**src/rtl/mul_unit_pkg.sv**
```systemverilog
// Shared pipeline definitions for the Execute-stage iterative multiplier.
// Holds the multiplier FSM states, the M-extension multiply funct3 encodings
// and the ResultSrc code that selects the multiplier leg of the writeback mux.
package mul_unit_pkg;

  localparam int unsigned XLEN = 32;

  // Shared with the decoder and the writeback mux.
  localparam logic [2:0] RESULT_SRC_MUL = 3'b100;

  typedef enum logic [1:0] {
    StIdle,
    StRun,
    StDone
  } mul_state_t;

  typedef enum logic [2:0] {
    OpMul    = 3'b000,
    OpMulh   = 3'b001,
    OpMulhsu = 3'b010,
    OpMulhu  = 3'b011
  } mul_op_t;

  // rs1 is signed for MUL, MULH and MULHSU.
  function automatic logic op_a_signed(logic [2:0] funct3);
    return funct3 != 3'b011;
  endfunction

  // rs2 is signed for MUL and MULH only.
  function automatic logic op_b_signed(logic [2:0] funct3);
    return funct3[2:1] == 2'b00;
  endfunction

endpackage

```
**src/rtl/mul_sign_adjust.sv**
```systemverilog
// Conditional two's complement: passes the value through, or negates it when
// negate_i is set. Used for operand magnitudes and for the final product sign.
module mul_sign_adjust #(
  parameter int unsigned WIDTH = 32
) (
  input  logic [WIDTH-1:0] value_i,
  input  logic             negate_i,
  output logic [WIDTH-1:0] value_o
);

  // Negate by invert-and-increment when requested.
  always_comb begin
    value_o = negate_i ? (~value_i + WIDTH'(1)) : value_i;
  end

endmodule

```
**src/rtl/mul_unit.sv**
```systemverilog
// Iterative shift-add multiplier for MUL/MULH/MULHSU/MULHU in the Execute stage.
// Works on operand magnitudes, one multiplier bit per cycle, and applies the
// product sign at the end. busy stalls the pipeline while the unit runs.
// Optional feature: define MUL_EARLY_OUT_EN to leave RUN as soon as the
// remaining multiplier bits are all zero (results are unchanged).
module mul_unit
  import mul_unit_pkg::*;
(
  input  logic            clk,
  input  logic            reset,
  input  logic            start,
  input  logic            flush,
  input  logic [2:0]      funct3,
  input  logic [XLEN-1:0] a,
  input  logic [XLEN-1:0] b,
  output logic            busy,
  output logic            done,
  output logic [XLEN-1:0] result
);

  mul_state_t          state_q, state_d;
  mul_op_t             op_q, op_d;
  logic                neg_q, neg_d;
  logic [2*XLEN-1:0]   mcand_q, mcand_d;
  logic [XLEN-1:0]     mplier_q, mplier_d;
  logic [2*XLEN-1:0]   acc_q, acc_d;
  logic [4:0]          count_q, count_d;
  logic [XLEN-1:0]     result_q, result_d;

  logic                a_neg, b_neg;
  logic [XLEN-1:0]     mag_a, mag_b;
  logic [2*XLEN-1:0]   acc_sum;
  logic [XLEN-1:0]     mplier_shift;
  logic [2*XLEN-1:0]   prod;
  logic                last_step;
  logic                accept;

  assign a_neg = op_a_signed(funct3) & a[XLEN-1];
  assign b_neg = op_b_signed(funct3) & b[XLEN-1];

  mul_sign_adjust #(
    .WIDTH(XLEN)
  ) u_mag_a (
    .value_i  (a),
    .negate_i (a_neg),
    .value_o  (mag_a)
  );

  mul_sign_adjust #(
    .WIDTH(XLEN)
  ) u_mag_b (
    .value_i  (b),
    .negate_i (b_neg),
    .value_o  (mag_b)
  );

  // Product of the current step, sign-corrected, so the result can be
  // registered on the same edge that enters DONE.
  mul_sign_adjust #(
    .WIDTH(2 * XLEN)
  ) u_prod (
    .value_i  (acc_sum),
    .negate_i (neg_q),
    .value_o  (prod)
  );

  // One shift-add step of the datapath and the RUN exit condition.
  always_comb begin
    acc_sum      = mplier_q[0] ? (acc_q + mcand_q) : acc_q;
    mplier_shift = mplier_q >> 1;
`ifdef MUL_EARLY_OUT_EN
    last_step    = (count_q == 5'd31) || (mplier_shift == '0);
`else
    last_step    = (count_q == 5'd31);
`endif
  end

  assign accept = (state_q == StIdle) && start && !flush;

  // Next-state and datapath updates; everything holds unless changed below.
  always_comb begin
    state_d  = state_q;
    op_d     = op_q;
    neg_d    = neg_q;
    mcand_d  = mcand_q;
    mplier_d = mplier_q;
    acc_d    = acc_q;
    count_d  = count_q;
    result_d = result_q;
    unique case (state_q)
      StIdle: begin
        if (accept) begin
          if (funct3[2]) begin
            // Unsupported encoding: complete immediately with zero.
            state_d  = StDone;
            result_d = '0;
          end else begin
            state_d  = StRun;
            op_d     = mul_op_t'(funct3);
            neg_d    = a_neg ^ b_neg;
            mcand_d  = {{XLEN{1'b0}}, mag_a};
            mplier_d = mag_b;
            acc_d    = '0;
            count_d  = '0;
          end
        end
      end
      StRun: begin
        if (flush) begin
          state_d = StIdle;
        end else begin
          acc_d    = acc_sum;
          mcand_d  = mcand_q << 1;
          mplier_d = mplier_shift;
          count_d  = count_q + 5'd1;
          if (last_step) begin
            state_d  = StDone;
            result_d = (op_q == OpMul) ? prod[XLEN-1:0] : prod[2*XLEN-1:XLEN];
          end
        end
      end
      StDone: begin
        state_d = StIdle;
      end
      default: begin
        state_d = StIdle;
      end
    endcase
  end

  // State registers with synchronous active-high reset.
  always_ff @(posedge clk) begin
    if (reset) begin
      state_q  <= StIdle;
      op_q     <= OpMul;
      neg_q    <= 1'b0;
      mcand_q  <= '0;
      mplier_q <= '0;
      acc_q    <= '0;
      count_q  <= '0;
      result_q <= '0;
    end else begin
      state_q  <= state_d;
      op_q     <= op_d;
      neg_q    <= neg_d;
      mcand_q  <= mcand_d;
      mplier_q <= mplier_d;
      acc_q    <= acc_d;
      count_q  <= count_d;
      result_q <= result_d;
    end
  end

  // Stall request and completion pulse; a flush in DONE suppresses the pulse.
  always_comb begin
    busy   = !reset && (accept || (state_q == StRun));
    done   = !reset && !flush && (state_q == StDone);
    result = result_q;
  end

endmodule
```
**config.mk**
```make
export PLATFORM = ihp-sg13g2
export DESIGN_NAME = mul_unit
export DESIGN_NICKNAME = d
export VERILOG_FILES = /design/src/rtl/mul_unit_pkg.sv /design/src/rtl/mul_sign_adjust.sv /design/src/rtl/mul_unit.sv
export SDC_FILE = /design/constraint.sdc
export NUM_CORES = 1
export LEC_CHECK = 0
export BUFFER_PORTS_ARGS = -buffer_cell sg13g2_buf_2
export CAP_MARGIN = 20
export CORE_UTILIZATION = 60
export CTS_CLUSTER_SIZE = 7
export DETAILED_ROUTE_END_ITERATION = 6
export PLACE_DENSITY = 0.8
export SLEW_MARGIN = 10
export SYNTH_ARGS = -nofsm -noshare
export SYNTH_HDL_FRONTEND = slang
export SYNTH_HIERARCHICAL = 1
export SYNTH_SLANG_ARGS = --single-unit
```
**constraint.sdc**
```tcl
create_clock -name clk -period 9.8 [get_ports clk]
set_input_delay 0.49 -clock clk [delete_from_list [all_inputs] [get_ports clk]]
set_output_delay 0.49 -clock clk [all_outputs]
set_load 0.02 [all_outputs]
```
Word-level counts from Yosys, hierarchy flattened
Cells that the tools add are included.
Word-level totals
  bits of input ports: 71
  logic and storage cells: 77
  output and inout bits: 34
  bits in registers: 202
Cells by class
  equality and inequality tests: 10
  reduce and logical (&&, ||, !) cells: 16
  muxes and demuxes: 31
  bitwise operators: 7
  add/sub/neg operators: 5
Operators by type and width (number)
  two-way mux 64 bit: 8
  two-way mux 32 bit: 10
  case mux 64 bit (2 select lines): 2
  case mux 32 bit (2 select lines): 2
  adder 32 x 1 -> 32 bit, second input constant: 2
  adder 64 x 1 -> 64 bit, second input constant: 1
  adder 64 bit: 1
  NOT 32 bit: 2
  NOT 64 bit: 1
  two-way mux 5 bit: 3
  != test 2 bit, second input constant: 5
  case mux 5 bit (2 select lines): 1
  two-way mux 2 bit: 4
  adder 5 x 1 -> 5 bit, second input constant: 1
  == test 5 bit, second input constant: 1
  logical AND 1 bit: 5
  AND reduction 5 bit: 1
  logical NOT 2 bit: 2
  case mux 2 bit (2 select lines): 1
  AND reduction 4 bit: 1
  logical NOT 3 bit: 1
  != test 3 x 2 -> 1 bit, second input constant: 1
  != test 3 bit, second input constant: 1
  AND reduction 3 bit: 1
  other kinds (9): 11

Longest topological paths before layout
Gate-level depths: netlist (run 1).
  word-level depth: 9
  depth in mapped cells: 32
  gate-level depth less buffers: 26

By module
Netlist (run 1), hierarchy kept.
By module, submodules not included
  mul_unit: cells an instance 2038, instances 1, sequential area each 9895.7 µm², area an instance 26784.9 µm²
  mul_sign_adjust at u_prod: cells an instance 228, instances 1, sequential area each 0.0 µm², area an instance 2534.7 µm²
  mul_sign_adjust at u_mag_a ...: cells an instance 98, instances 2, sequential area each 0.0 µm², area an instance 1103.2 µm²

Least setup slack after synthesis (run 1)
Ideal clock, no wire load.
  kind: flip-flop to flip-flop
  from: reg acc_q[0]
  to: reg result_q[31], in the netlist result[31]
  arrival time: 3.318 ns
  setup time: 0.122 ns
  buffers on the path: 5
  cell stages (with the launch flop): 32
  period minus slack after synthesis: 3.440 ns
  slack: 6.360 ns
  cells stage by stage: dfrbpq_1 -> buf_8 -> a22oi_1 -> o21ai_1 -> a221oi_1 -> buf_4 -> nor3_2 -> o21ai_1 -> nand3_1 -> a221oi_1 -> buf_4 -> o21ai_1 -> buf_4 -> a21o_1 -> buf_8 -> a221oi_1 -> nand3b_1 -> nand2_1 -> a21oi_2 -> xnor2_1 -> nand2_2 -> xnor2_1 -> or4_1 -> nor4_1 -> nand3_1 -> o21ai_1 -> xnor2_1 -> nor2b_1 -> a21oi_1 -> nor3_1 -> a21oi_1 -> nor2_1
Between the ends
  word-level cells in the longest chain between the ends: 9
RTL lines
  from (decl): line mul_unit.sv:26  | logic [2*XLEN-1:0] acc_q, acc_d;
  from (signal assigned): line mul_unit.sv:139  | acc_q <= '0;
  from (signal assigned): line mul_unit.sv:148  | acc_q <= acc_d;
  adder 64 bit: line mul_unit.sv:69  | acc_sum = mplier_q[0] ? (acc_q + mcand_q) : acc_q;
  two-way mux 64 bit: line mul_unit.sv:69
  net acc_sum[59]: line mul_unit.sv:32  | logic [2*XLEN-1:0] acc_sum;
  NOT 64 bit: line mul_sign_adjust.sv:13  | value_o = negate_i ? (~value_i + WIDTH'(1)) : value_i;
  adder 64 x 1 -> 64 bit: line mul_sign_adjust.sv:13
  two-way mux 64 bit: line mul_sign_adjust.sv:13
  net prod[63]: line mul_unit.sv:34  | logic [2*XLEN-1:0] prod;
  two-way mux 32 bit: line mul_unit.sv:118  | result_d = (op_q == OpMul) ? prod[XLEN-1:0] : prod[2*XLEN-1:XLEN];
  two-way mux 32 bit: line mul_unit.sv:116  | if (last_step) begin
  two-way mux 32 bit: line mul_unit.sv:109  | if (flush) begin
  case mux 32 bit (2 select lines): line mul_unit.sv:90  | unique case (state_q)
  to (signal assigned): line mul_unit.sv:150  | result_q <= result_d;
  to (decl): line mul_unit.sv:28  | logic [XLEN-1:0] result_q, result_d;
The timed path passes the listed nets, and every way through them passes these cells. The select of a mux whose other input is x is not followed.
A chain may end at the register's enable or synchronous reset.

Worst setup path after layout (run 1)
  from: reg acc_q[0]
  to: reg result_q[26], in the netlist result[26]
Same word-level chain as after synthesis.

==> results of run 1 <==
## cell type report
class / count / area [um^2] / area share (%)
clock buffers: 41 / 1660 / 4.82
clock inverters: 1 / 5.44 / 0.0158
tie cells: 202 / 1470 / 4.25
multi-input cells: 1924 / 18900 / 54.7
flip-flops and latches: 202 / 9900 / 28.7
inverters: 54 / 294 / 0.851
repair buffers: 292 / 2310 / 6.68
## through the flow
step           hold slack (ns)  power [W]  instance area [um^2]  util, %  cells
6_report                 0.298    0.00210                 34500     66.5   2716
5_1_grt                  0.318    0.00215                 34500     66.5   2716
4_1_cts                  0.302    0.00210                 34500     66.5   2716
3_5_place_dp             0.295    0.00129                 32900     63.3   2674
3_3_place_gp             0.286    0.00129                 32900     63.3   2674
2_1_floorplan            0.273    0.00125                 33000        -   2663
## placed cells by master (no fill, tap or decap), types with 78 or more instances in the layout
cell      instances
o21ai_1         202
buf_2           104
a22oi_1          78
nor2_1          263
buf_1           188
nand2_1         326
nor3_1           83
dfrbpq_1        202
tiehi           202
a21oi_1         294
xnor2_1         253
## registers in the layout, indices dropped and copies added, names as in the netlist
name      count
acc_q        64
op_q          2
neg_q         1
mcand_q      64
result       32
mplier_q     32
state_q       2
count_q       5
## final timing paths
| path | from | endpoint | slack (ns) | cells past startpoint |
|---|---|---|---|---|
| setup / recovery | acc_q[0] | result[26] | 5.23 | 26 |
| hold / removal | mplier_q[31] | mplier_q[31] | 0.30 | 2 |
| setup reg to reg | acc_q[0] | result[26] | 5.23 | 26 |
| hold reg to reg | mplier_q[31] | mplier_q[31] | 0.30 | 2 |
## critical path, cell delays in order (launching register included)
cell	delay, ns
dfrbpq_1	0.22
a22oi_1	0.15
o21ai_1	0.11
a221oi_1	0.42
nor3_2	0.15
o21ai_1	0.12
nand3_1	0.24
a221oi_1	0.45
o21ai_1	0.21
a21o_1	0.16
o21ai_1	0.08
inv_1	0.06
o21ai_1	0.10
o21ai_1	0.09
xor2_1	0.10
nand2_1	0.13
xnor2_1	0.18
or4_1	0.25
nor4_2	0.30
nand3_1	0.20
o21ai_1	0.18
xnor2_1	0.13
nor2b_1	0.12
a21oi_1	0.05
nor3_1	0.13
a21oi_1	0.06
nor2_1	0.06
## synthesized netlist by cell type (all sizes together), types with 23 or more instances
cell type	count	area share [%]
a21o	29	1.2
a21oi	302	8.8
nor2b	52	1.5
nor2	266	6.2
dfrbpq	202	31
xor2	38	1.7
buf	281	7.7
a22oi	78	2.7
nand3	59	1.7
nand2b	27	0.78
or2	57	1.6
nor3	87	2.6
nand2	328	7.6
inv	54	0.93
or3	27	1.1
and2	23	0.66
xnor2	253	12
o21ai	202	5.8
nor4	30	1.5
## kinds of logic (layout without fill, tap and decap cells)
group,count (synthesis),count (layout),share of synthesized area [%]
flip-flops,202,202,31.4
multiplexers,4,4,0.230
XOR/XNOR,291,291,13.4
AO/OA/AOI/OAI,626,626,19.2
other,1,202,0.0230
AND/OR/NAND/NOR,1003,1003,27.1
buffers and inverters,335,388,8.64
## power groups by stage
stage	registers (W)	clock network [W]	logic, W
after floorplan	0.00114	0	0.000107
after CTS	0.00114	0.000815	0.000138
after global routing	0.00115	0.000849	0.000158
after detailed placement	0.00115	0	0.000137
after global placement	0.00115	0	0.000134
final	0.00114	0.000814	0.000141
## metal layers
| layer | global-route usage (%) | vias to the layer above | part of all wire, % |
|---|---|---|---|
| Metal1 | - | 8662 | - |
| Metal2 | 30.9 | 7656 | 53 |
| Metal3 | 17.4 | 545 | 41 |
| Metal4 | 0.463 | 0 | 5.6 |
| Metal5 | 0 | - | 0 |
==> metrics.txt, run 1 <==
Initial Utilization 60.7%; Max Fclk 219 MHz; Seq pwr share 54.5%; YS warnings 6; Fillers 2745; max_cap viols 0; antenna viol nets, final 0; HP Class reg2reg; synth unique cells 38; Antenna Cells 0; Worst Skew 0.00864 ns; worst-path fanout max 8; # H-tree levels 3; period utilisation layout 46.6%; CTS Buf Count 38; overall routed net length 63800 um; GPL Wtd Cong 0.562; setup violators final 0; Power Internal 0.00172 W; post-CTS setup buffer count 0; Post-Syn Instances 2462; Clock Latency Late Sink 0.29 ns; Die Height 264 um; Setup crit start kind flop; Sw Pwr 0.000375 W; outcome completed; GRT overflow 0; CTS Root Cell buf_8; setup ws final 5.23 ns; number of global-route vias before repair 16215; Final min period 4.57 ns; RSZ-0062 raised after global routing no; clk sinks 202; Mapped Area 31500 um^2; post_cts resized 0; slew margin rel. 80.1%; width of the die 264 um; Cell Pwr Density 60.8 nW/um^2; GRT Total Usage 11.9%; core area 51900 um^2; vias per cell 6.21; initial DRC count 1137; Clock Path Buffers 3; Area Growth Syn to Fin 9.54%; CTS tree done; hold-fix buffers at CTS 0; Routed WL per cell 23.5 um; Fin. Hold Viols 0; pre-CTS setup slack 5.41 ns; share of cells above drive strength 1 6.63%; Metal4 Wirelength 3540 um; clock-pin slew on the worst setup and hold paths 0.02 ns; Avg Inst Size Synth 12.8 um^2; power share of the combinational group 6.7%; setup_tns 0 ns; drt first pass iters 7; maximum vdd drop 2560 uV; Synth Flop Type dfrbpq_1; clock power share 38.8%; first-pass GRT wire length 102000 um; die area 69800 um^2; Pleak 1240 nW; sw frac 17.9%; Metal3 wire len 26300 um; PortBufs 104; # rows 60; count of pins over their slew limit 0; sequential area share after synthesis 31.4%; critical path class reg2reg; initial antenna violation count 0; Detail Placement HPWL 51200 um; vias 16863; CP arrival 4.74 ns; endpoint class of the critical path flop; routed length on Metal2 33900 um; max-fanout violation count 0; # IOs 105; Slew @ Worst Pin 0.499 ns; Yosys reg bits 202; fin nets 2785; tapcell count 0; WP data required 9.97 ns; largest net degree at the start of global routing 9; DRC 0
No activity file was read; power rests on OpenSTA's default activity.
==> run 2, diff against run 1 <==
ABC_AREA = 1   (was unset)
clock period = 4.6 ns   (was 9.8 ns; I/O delays follow)
==> run 2 against run 1 <==
Global-route usage grew 0.22 points. Die area down 6.3%. Clock power rose by 110%. Largest power group unchanged.
==> metrics.txt, run 2 <==
outcome completed; CTS Buf Count 38 (unchanged); largest net degree at the start of global routing 9 (unchanged); Routed WL per cell 21.6 um (-7.9%); Power Internal 0.00392 W (+130%); period utilisation layout 84.8% (+38 points); # IOs 105 (unchanged); Final min period 3.90 ns (-0.665 ns); GRT overflow 0 (unchanged); Detail Placement HPWL 49000 um (-4.2%); WHS Endpoint op_q[0]; Sw Pwr 0.00106 W (+180%); final instance area 33400 um^2 (-3.4%); Seq pwr share 51.3% (-3.2 points); Max Fclk 256 MHz (+17%); max_cap viols 0 (unchanged); cell with the most instances on the worst path nand3_1; Pleak 1080 nW (-13%); synth unique cells 33 (-13%); R2R depth 28 (+7.7%); Metal3 wire len 25700 um (-2.2%); r2r setup slk 0.70 ns (-4.53 ns); clock-pin slew on the worst setup and hold paths 0.03 ns (about the same); setup ws final 0.698 ns (-4.53 ns); Metal4 Wirelength 2740 um (-23%); critical path class reg2reg; critical path's largest stage delay 0.27 ns (-0.18 ns); initial DRC count 1016 (-11%); hold-fix buffers at CTS 0 (unchanged); Fin. Hold Viols 0 (unchanged); hold path startpoint funct3[0]; width of the die 256 um (-3.2%); post-CTS setup buffer count 0 (unchanged); # H-tree levels 3 (unchanged); DRC 0 (unchanged); HP Class in2reg; Mapped Area 29200 um^2 (-7.3%); Crit. Startpoint acc_q[0]; CTS Root Cell buf_8; # rows 58 (-3.3%); commonest cells after routing, fill and taps aside a21oi_1, nand2_1, nor2_1; DP Area 31700 um^2 (-3.5%); RSZ-0062 raised after global routing no; Post-Syn Instances 2394 (-2.8%); most common cell in the netlist a21oi_1; hold depth 3 (+1); Yosys reg bits 202 (unchanged); reg-to-reg endpoint result[24]; Clock Path Buffers 3 (unchanged); clock power share 34.4% (-4.4 points); clk sinks 202 (unchanged); core area 48300 um^2 (-7.0%); Setup crit start kind flop; Final Core Density 69.1% (+2.6 points); worst-path fanout max 5 (-3); pre-CTS setup slack 0.752 ns (-4.66 ns); overall routed net length 60000 um (-5.9%); tapcell count 0 (unchanged); most common cell after layout, fill and taps aside a21oi_1; Initial Utilization 60.5% (-0.21 points); setup violators final 0 (unchanged); CP arrival 4.07 ns (-0.67 ns); area of the multi-input gates 17000 um^2 (-9.8%); Worst Skew 0.0119 ns (+0.00323 ns); Area Growth Syn to Fin 14.2%; Critical-path top delay cell nand4_1; power share of the combinational group 14.3% (+7.6 points); sequential area share after synthesis 33.9% (+2.5 points); number of global-route vias before repair 16060 (-0.96%); drt first pass iters 5 (-2); Synth top area share 33.9% (+2.5 points); GPL Wtd Cong 0.541 (-3.7%); antenna viol nets, final 0 (unchanged); Clock Latency Late Sink 0.29 ns (about the same); max-fanout violation count 0 (unchanged); Fillers 2551 (-7.1%); sw frac 21.2% (+3.3 points); Largest regs acc_q x64, mcand_q x64; post_cts resized 0 (unchanged); vias per cell 5.87 (-5.4%); YS warnings 6 (unchanged); Top Layer Used Metal5; Synth Flop Type dfrbpq_1; placed cell count 2733 (+2.2%); GRT Total Usage 12.1% (+0.22 points); routed length on Metal2 31500 um (-7.2%); endpoint class of the critical path flop; Die Height 256 um (-3.2%); CTS tree done; first-pass GRT wire length 97200 um (-5.0%); PortBufs 104 (unchanged); slew margin rel. 75.9% (-4.2 points); initial antenna violation count 0 (unchanged); synth top area cells dfrbpq_1, a21oi_1, nand2_1; post-synth top area cell dfrbpq_1; Avg Inst Size Synth 12.2 um^2 (-4.7%); maximum vdd drop 3260 uV (+27%); die area 65400 um^2 (-6.3%); synth cell count leaders a21oi_1, nand2_1, nor2_1; Antenna Cells 0 (unchanged); Slew @ Worst Pin 0.604 ns (+0.105 ns); FF/Latch Area 9900 um^2 (unchanged); Reg-to-Reg Start acc_q[0]; final cell count without fillers 2775 (+2.2%); Cell Pwr Density 149 nW/um^2 (+150%); vias 16295 (-3.4%); setup_tns 0 ns (unchanged); WP data required 4.77 ns (-5.20 ns); count of pins over their slew limit 0 (unchanged); fin nets 2844 (+2.1%); share of cells above drive strength 1 9.51% (+2.9 points)
run 2: layout make-up:
cell class | count | area share, %
clock buffer | 41 | 4.99
tie | 202 | 4.39
sequential | 202 | 29.7
inverter | 211 | 3.46
clock inverter | 1 | 0.0163
timing repair buffer | 269 | 6.42
multi-input combinational | 1849 | 51.1
run 2: worst max-delay path by stage:
stage	to	slack (ns)	depth (start not counted)
final	result[24]	0.70	28
after global placement	result[31]	0.85	45
after CTS	result[24]	0.74	28
after detailed placement	result[24]	0.75	28
after global routing	result[24]	0.32	28
after floorplan	result[31]	1.27	45
run 2: power by group through the flow:
stage / logic, W / registers, W / clock network (W)
floorplan: 0.000511 / 0.00256 / 0
global placement: 0.000675 / 0.00257 / 0
detailed placement: 0.000694 / 0.00257 / 0
CTS: 0.000698 / 0.00255 / 0.00173
global route: 0.000790 / 0.00256 / 0.00180
finish: 0.000711 / 0.00255 / 0.00171
run 2: cells by family (layout without fill, tap and decap cells):
group                     Yosys count  after routing  synth area share (%)
buffers and inverters             342            522                  7.81
other                               1            202                0.0248
DFF                               202            202                  33.9
xor gates and xnor gates          173            173                  8.59
and+or+nand+nor                  1070           1070                  30.7
AOI/OAI and AO/OA                 606            606                  19.0
run 2: per-layer routing:
layer | track usage [%] | vias to the layer above
Metal2 | 30.4 | 7298
Metal1 | - | 8500
Metal3 | 18.9 | 492
Metal4 | 0.179 | 5
Metal5 | 0 | -
run 2: worst max-delay path: cells and delay by family, from the launching register on:
family | cells | cell delay [ns]
AOI/OAI and AO/OA | 6 | 0.61
DFF | 1 | 0.21
xor gates and xnor gates | 2 | 0.23
and+or+nand+nor | 20 | 2.73
run 2: per-stage QoR:
step	hold WS, ns	power, W
after floorplan	0.264	0.00307
after global placement	0.274	0.00324
after detailed placement	0.278	0.00326
after CTS	0.0994	0.00498
after global routing	0.0914	0.00515
final	0.122	0.00497
==> run 3, diff against run 2 <==
ABC_AREA = 0   (was 1)
clock period = 3.78 ns   (was 4.6 ns; I/O delays follow)
==> run 3 against run 2 <==
The run now ends with setup timing unresolved. Cell area rose by 9.3%. Combinational power fell by 44%. Sequential cell count did not move. Sequential power rose by 16%. Cell count rose by 4.8%. Critical endpoint is now result[30]. Global-route usage rose by 0.40 points. Highest routed layer unchanged. Setup slack got worse by 0.75 ns.
==> metrics.txt, run 3 (synthesized netlist as in run 1, its figures left out) <==
Critical-path top delay cell dfrbpq_1; maximum vdd drop 4050 uV (+24%); share of cells above drive strength 1 10.4% (+0.91 points); # H-tree levels 3 (unchanged); Max Fclk 261 MHz (+1.8%); fin nets 2977 (+4.7%); Routed WL per cell 24.0 um (+11%); Initial Utilization 60.7% (+0.21 points); hold path startpoint flush; CTS Root Cell buf_8; die area 69800 um^2 (+6.8%); Setup crit start kind flop; GRT Total Usage 12.5% (+0.40 points); Die Height 264 um (+3.3%); clock-pin slew on the worst setup and hold paths 0.02 ns (about the same); Antenna Cells 0 (unchanged); most common cell after layout, fill and taps aside buf_1; Worst Skew 0.0106 ns (-0.00126 ns); Final min period 3.83 ns (-0.0693 ns); WP data required 3.95 ns (-0.82 ns); Metal4 Wirelength 6070 um (+120%); slew margin rel. 73.9% (-2.0 points); width of the die 264 um (+3.3%); commonest cells after routing, fill and taps aside buf_1, nand2_1, a21oi_1; RSZ-0062 raised after global routing yes; HP Class in2reg; initial DRC count 1439 (+42%); Reg-to-Reg Start mcand_q[9]; routed length on Metal2 36300 um (+15%); vias 18180 (+12%); initial antenna violation count 0 (unchanged); CTS Buf Count 38 (unchanged); failing checks setup timing; reg-to-reg endpoint result[30]; Area Growth Syn to Fin 15.7%; setup ws final -0.0529 ns (-0.751 ns); number of global-route vias before repair 16727 (+4.2%); # rows 60 (+3.4%); DRC 0 (unchanged); WHS Endpoint state_q[1]; tapcell count 0 (unchanged); Clock Path Buffers 3 (unchanged); Slew @ Worst Pin 0.654 ns (+0.0504 ns); setup violators final 8 (+8); Metal3 wire len 27300 um (+6.1%); outcome finished, violations left; CP arrival 4.00 ns (-0.07 ns); Fin. Hold Viols 0 (unchanged); Clock Latency Late Sink 0.29 ns (about the same); GPL Wtd Cong 0.568 (+5.0%); max_cap viols 0 (unchanged); vias per cell 6.25 (+6.5%); antenna viol nets, final 0 (unchanged); cell with the most instances on the worst path o21ai_1; PortBufs 104 (unchanged); Final Core Density 70.2% (+1.2 points); Pleak 1160 nW (+7.4%); first-pass GRT wire length 107000 um (+9.8%); period utilisation layout 101% (+17 points); final cell count without fillers 2908 (+4.8%); GRT overflow 0 (unchanged); Detail Placement HPWL 54400 um (+11%); count of pins over their slew limit 0 (unchanged); Largest regs acc_q x64, mcand_q x64; critical path class reg2reg; clk sinks 202 (unchanged); max-fanout violation count 0 (unchanged); core area 51900 um^2 (+7.5%); CTS tree done; overall routed net length 69700 um (+16%); Fillers 2579 (+1.1%); largest net degree at the start of global routing 9 (unchanged); R2R depth 29 (+3.6%); Cell Pwr Density 150 nW/um^2 (+0.48%); r2r setup slk -0.05 ns (-0.75 ns); critical path's largest stage delay 0.26 ns (about the same); placed cell count 2794 (+2.2%); worst-path fanout max 8 (+3); drt first pass iters 5 (unchanged); hold depth 2 (-1); # IOs 105 (unchanged); endpoint class of the critical path flop; Top Layer Used Metal5
[run 3: per-layer routing]
metal	up-vias	GRT usage [%]
Metal1	9061	-
Metal2	8213	32.5
Metal3	885	17.7
Metal4	21	1.28
Metal5	-	0
[run 3: through the flow]
step | instance area (um^2) | TNS (ns) | setup slack (ns) | total power [W] | hold WS [ns]
2_1_floorplan | 33000 | 0 | 0.340 | 0.00324 | 0.273
5_1_grt | 36500 | -4.88 | -0.301 | 0.00560 | 0.0638
4_1_cts | 35500 | 0 | 0.0387 | 0.00545 | 0.0607
6_report | 36500 | -0.246 | -0.0529 | 0.00546 | 0.0863
3_3_place_gp | 33800 | 0 | 0.0397 | 0.00334 | 0.284
3_5_place_dp | 33800 | -0.488 | -0.0979 | 0.00336 | 0.295
[run 3: report_power, final]
| group | internal, W | switching [W] |
|---|---|---|
| Combinational | 0.000140 | 0.000259 |
| Clock | 0.00140 | 0.000698 |
| Sequential | 0.00294 | 0.0000217 |
| Total | 0.00448 | 0.000979 |
[run 3: worst max-delay path by stage]
stage	start	end	slack [ns]
2_1_floorplan	acc_q[0]	result[31]	0.34
3_3_place_gp	acc_q[1]	result[7]	0.04
3_5_place_dp	acc_q[1]	result[7]	-0.1
4_1_cts	acc_q[1]	result[20]	0.04
5_1_grt	mcand_q[7]	result[26]	-0.30
6_report	mcand_q[9]	result[30]	-0.05
[run 3: critical path: cells and delay by family (launching register included)]
| family | cells | cell delay (ns) |
|---|---|---|
| XOR/XNOR | 4 | 0.57 |
| flip-flops | 1 | 0.26 |
| AO/OA/AOI/OAI | 11 | 1.14 |
| buffers and inverters | 5 | 0.59 |
| AND/OR/NAND/NOR | 9 | 1.15 |
[run 3: cell type report]
class | count | area (um^2) | area share [%]
multi-input combinational | 1924 | 19300 | 52.9
sequential | 202 | 9940 | 27.2
timing repair buffer | 484 | 3830 | 10.5
tie | 202 | 1470 | 4.02
inverter | 54 | 294 | 0.806
clock inverter | 1 | 5.44 | 0.0149
clock buffer | 41 | 1660 | 4.56
[run 3: what timing repair did]
item	CTS	global route
pin swaps	3	84
hold buffers	0	0
endpoints found under the setup margin	20	32
resized for setup	3	107
hold endpoints to repair	0	0
setup buffers	5	67
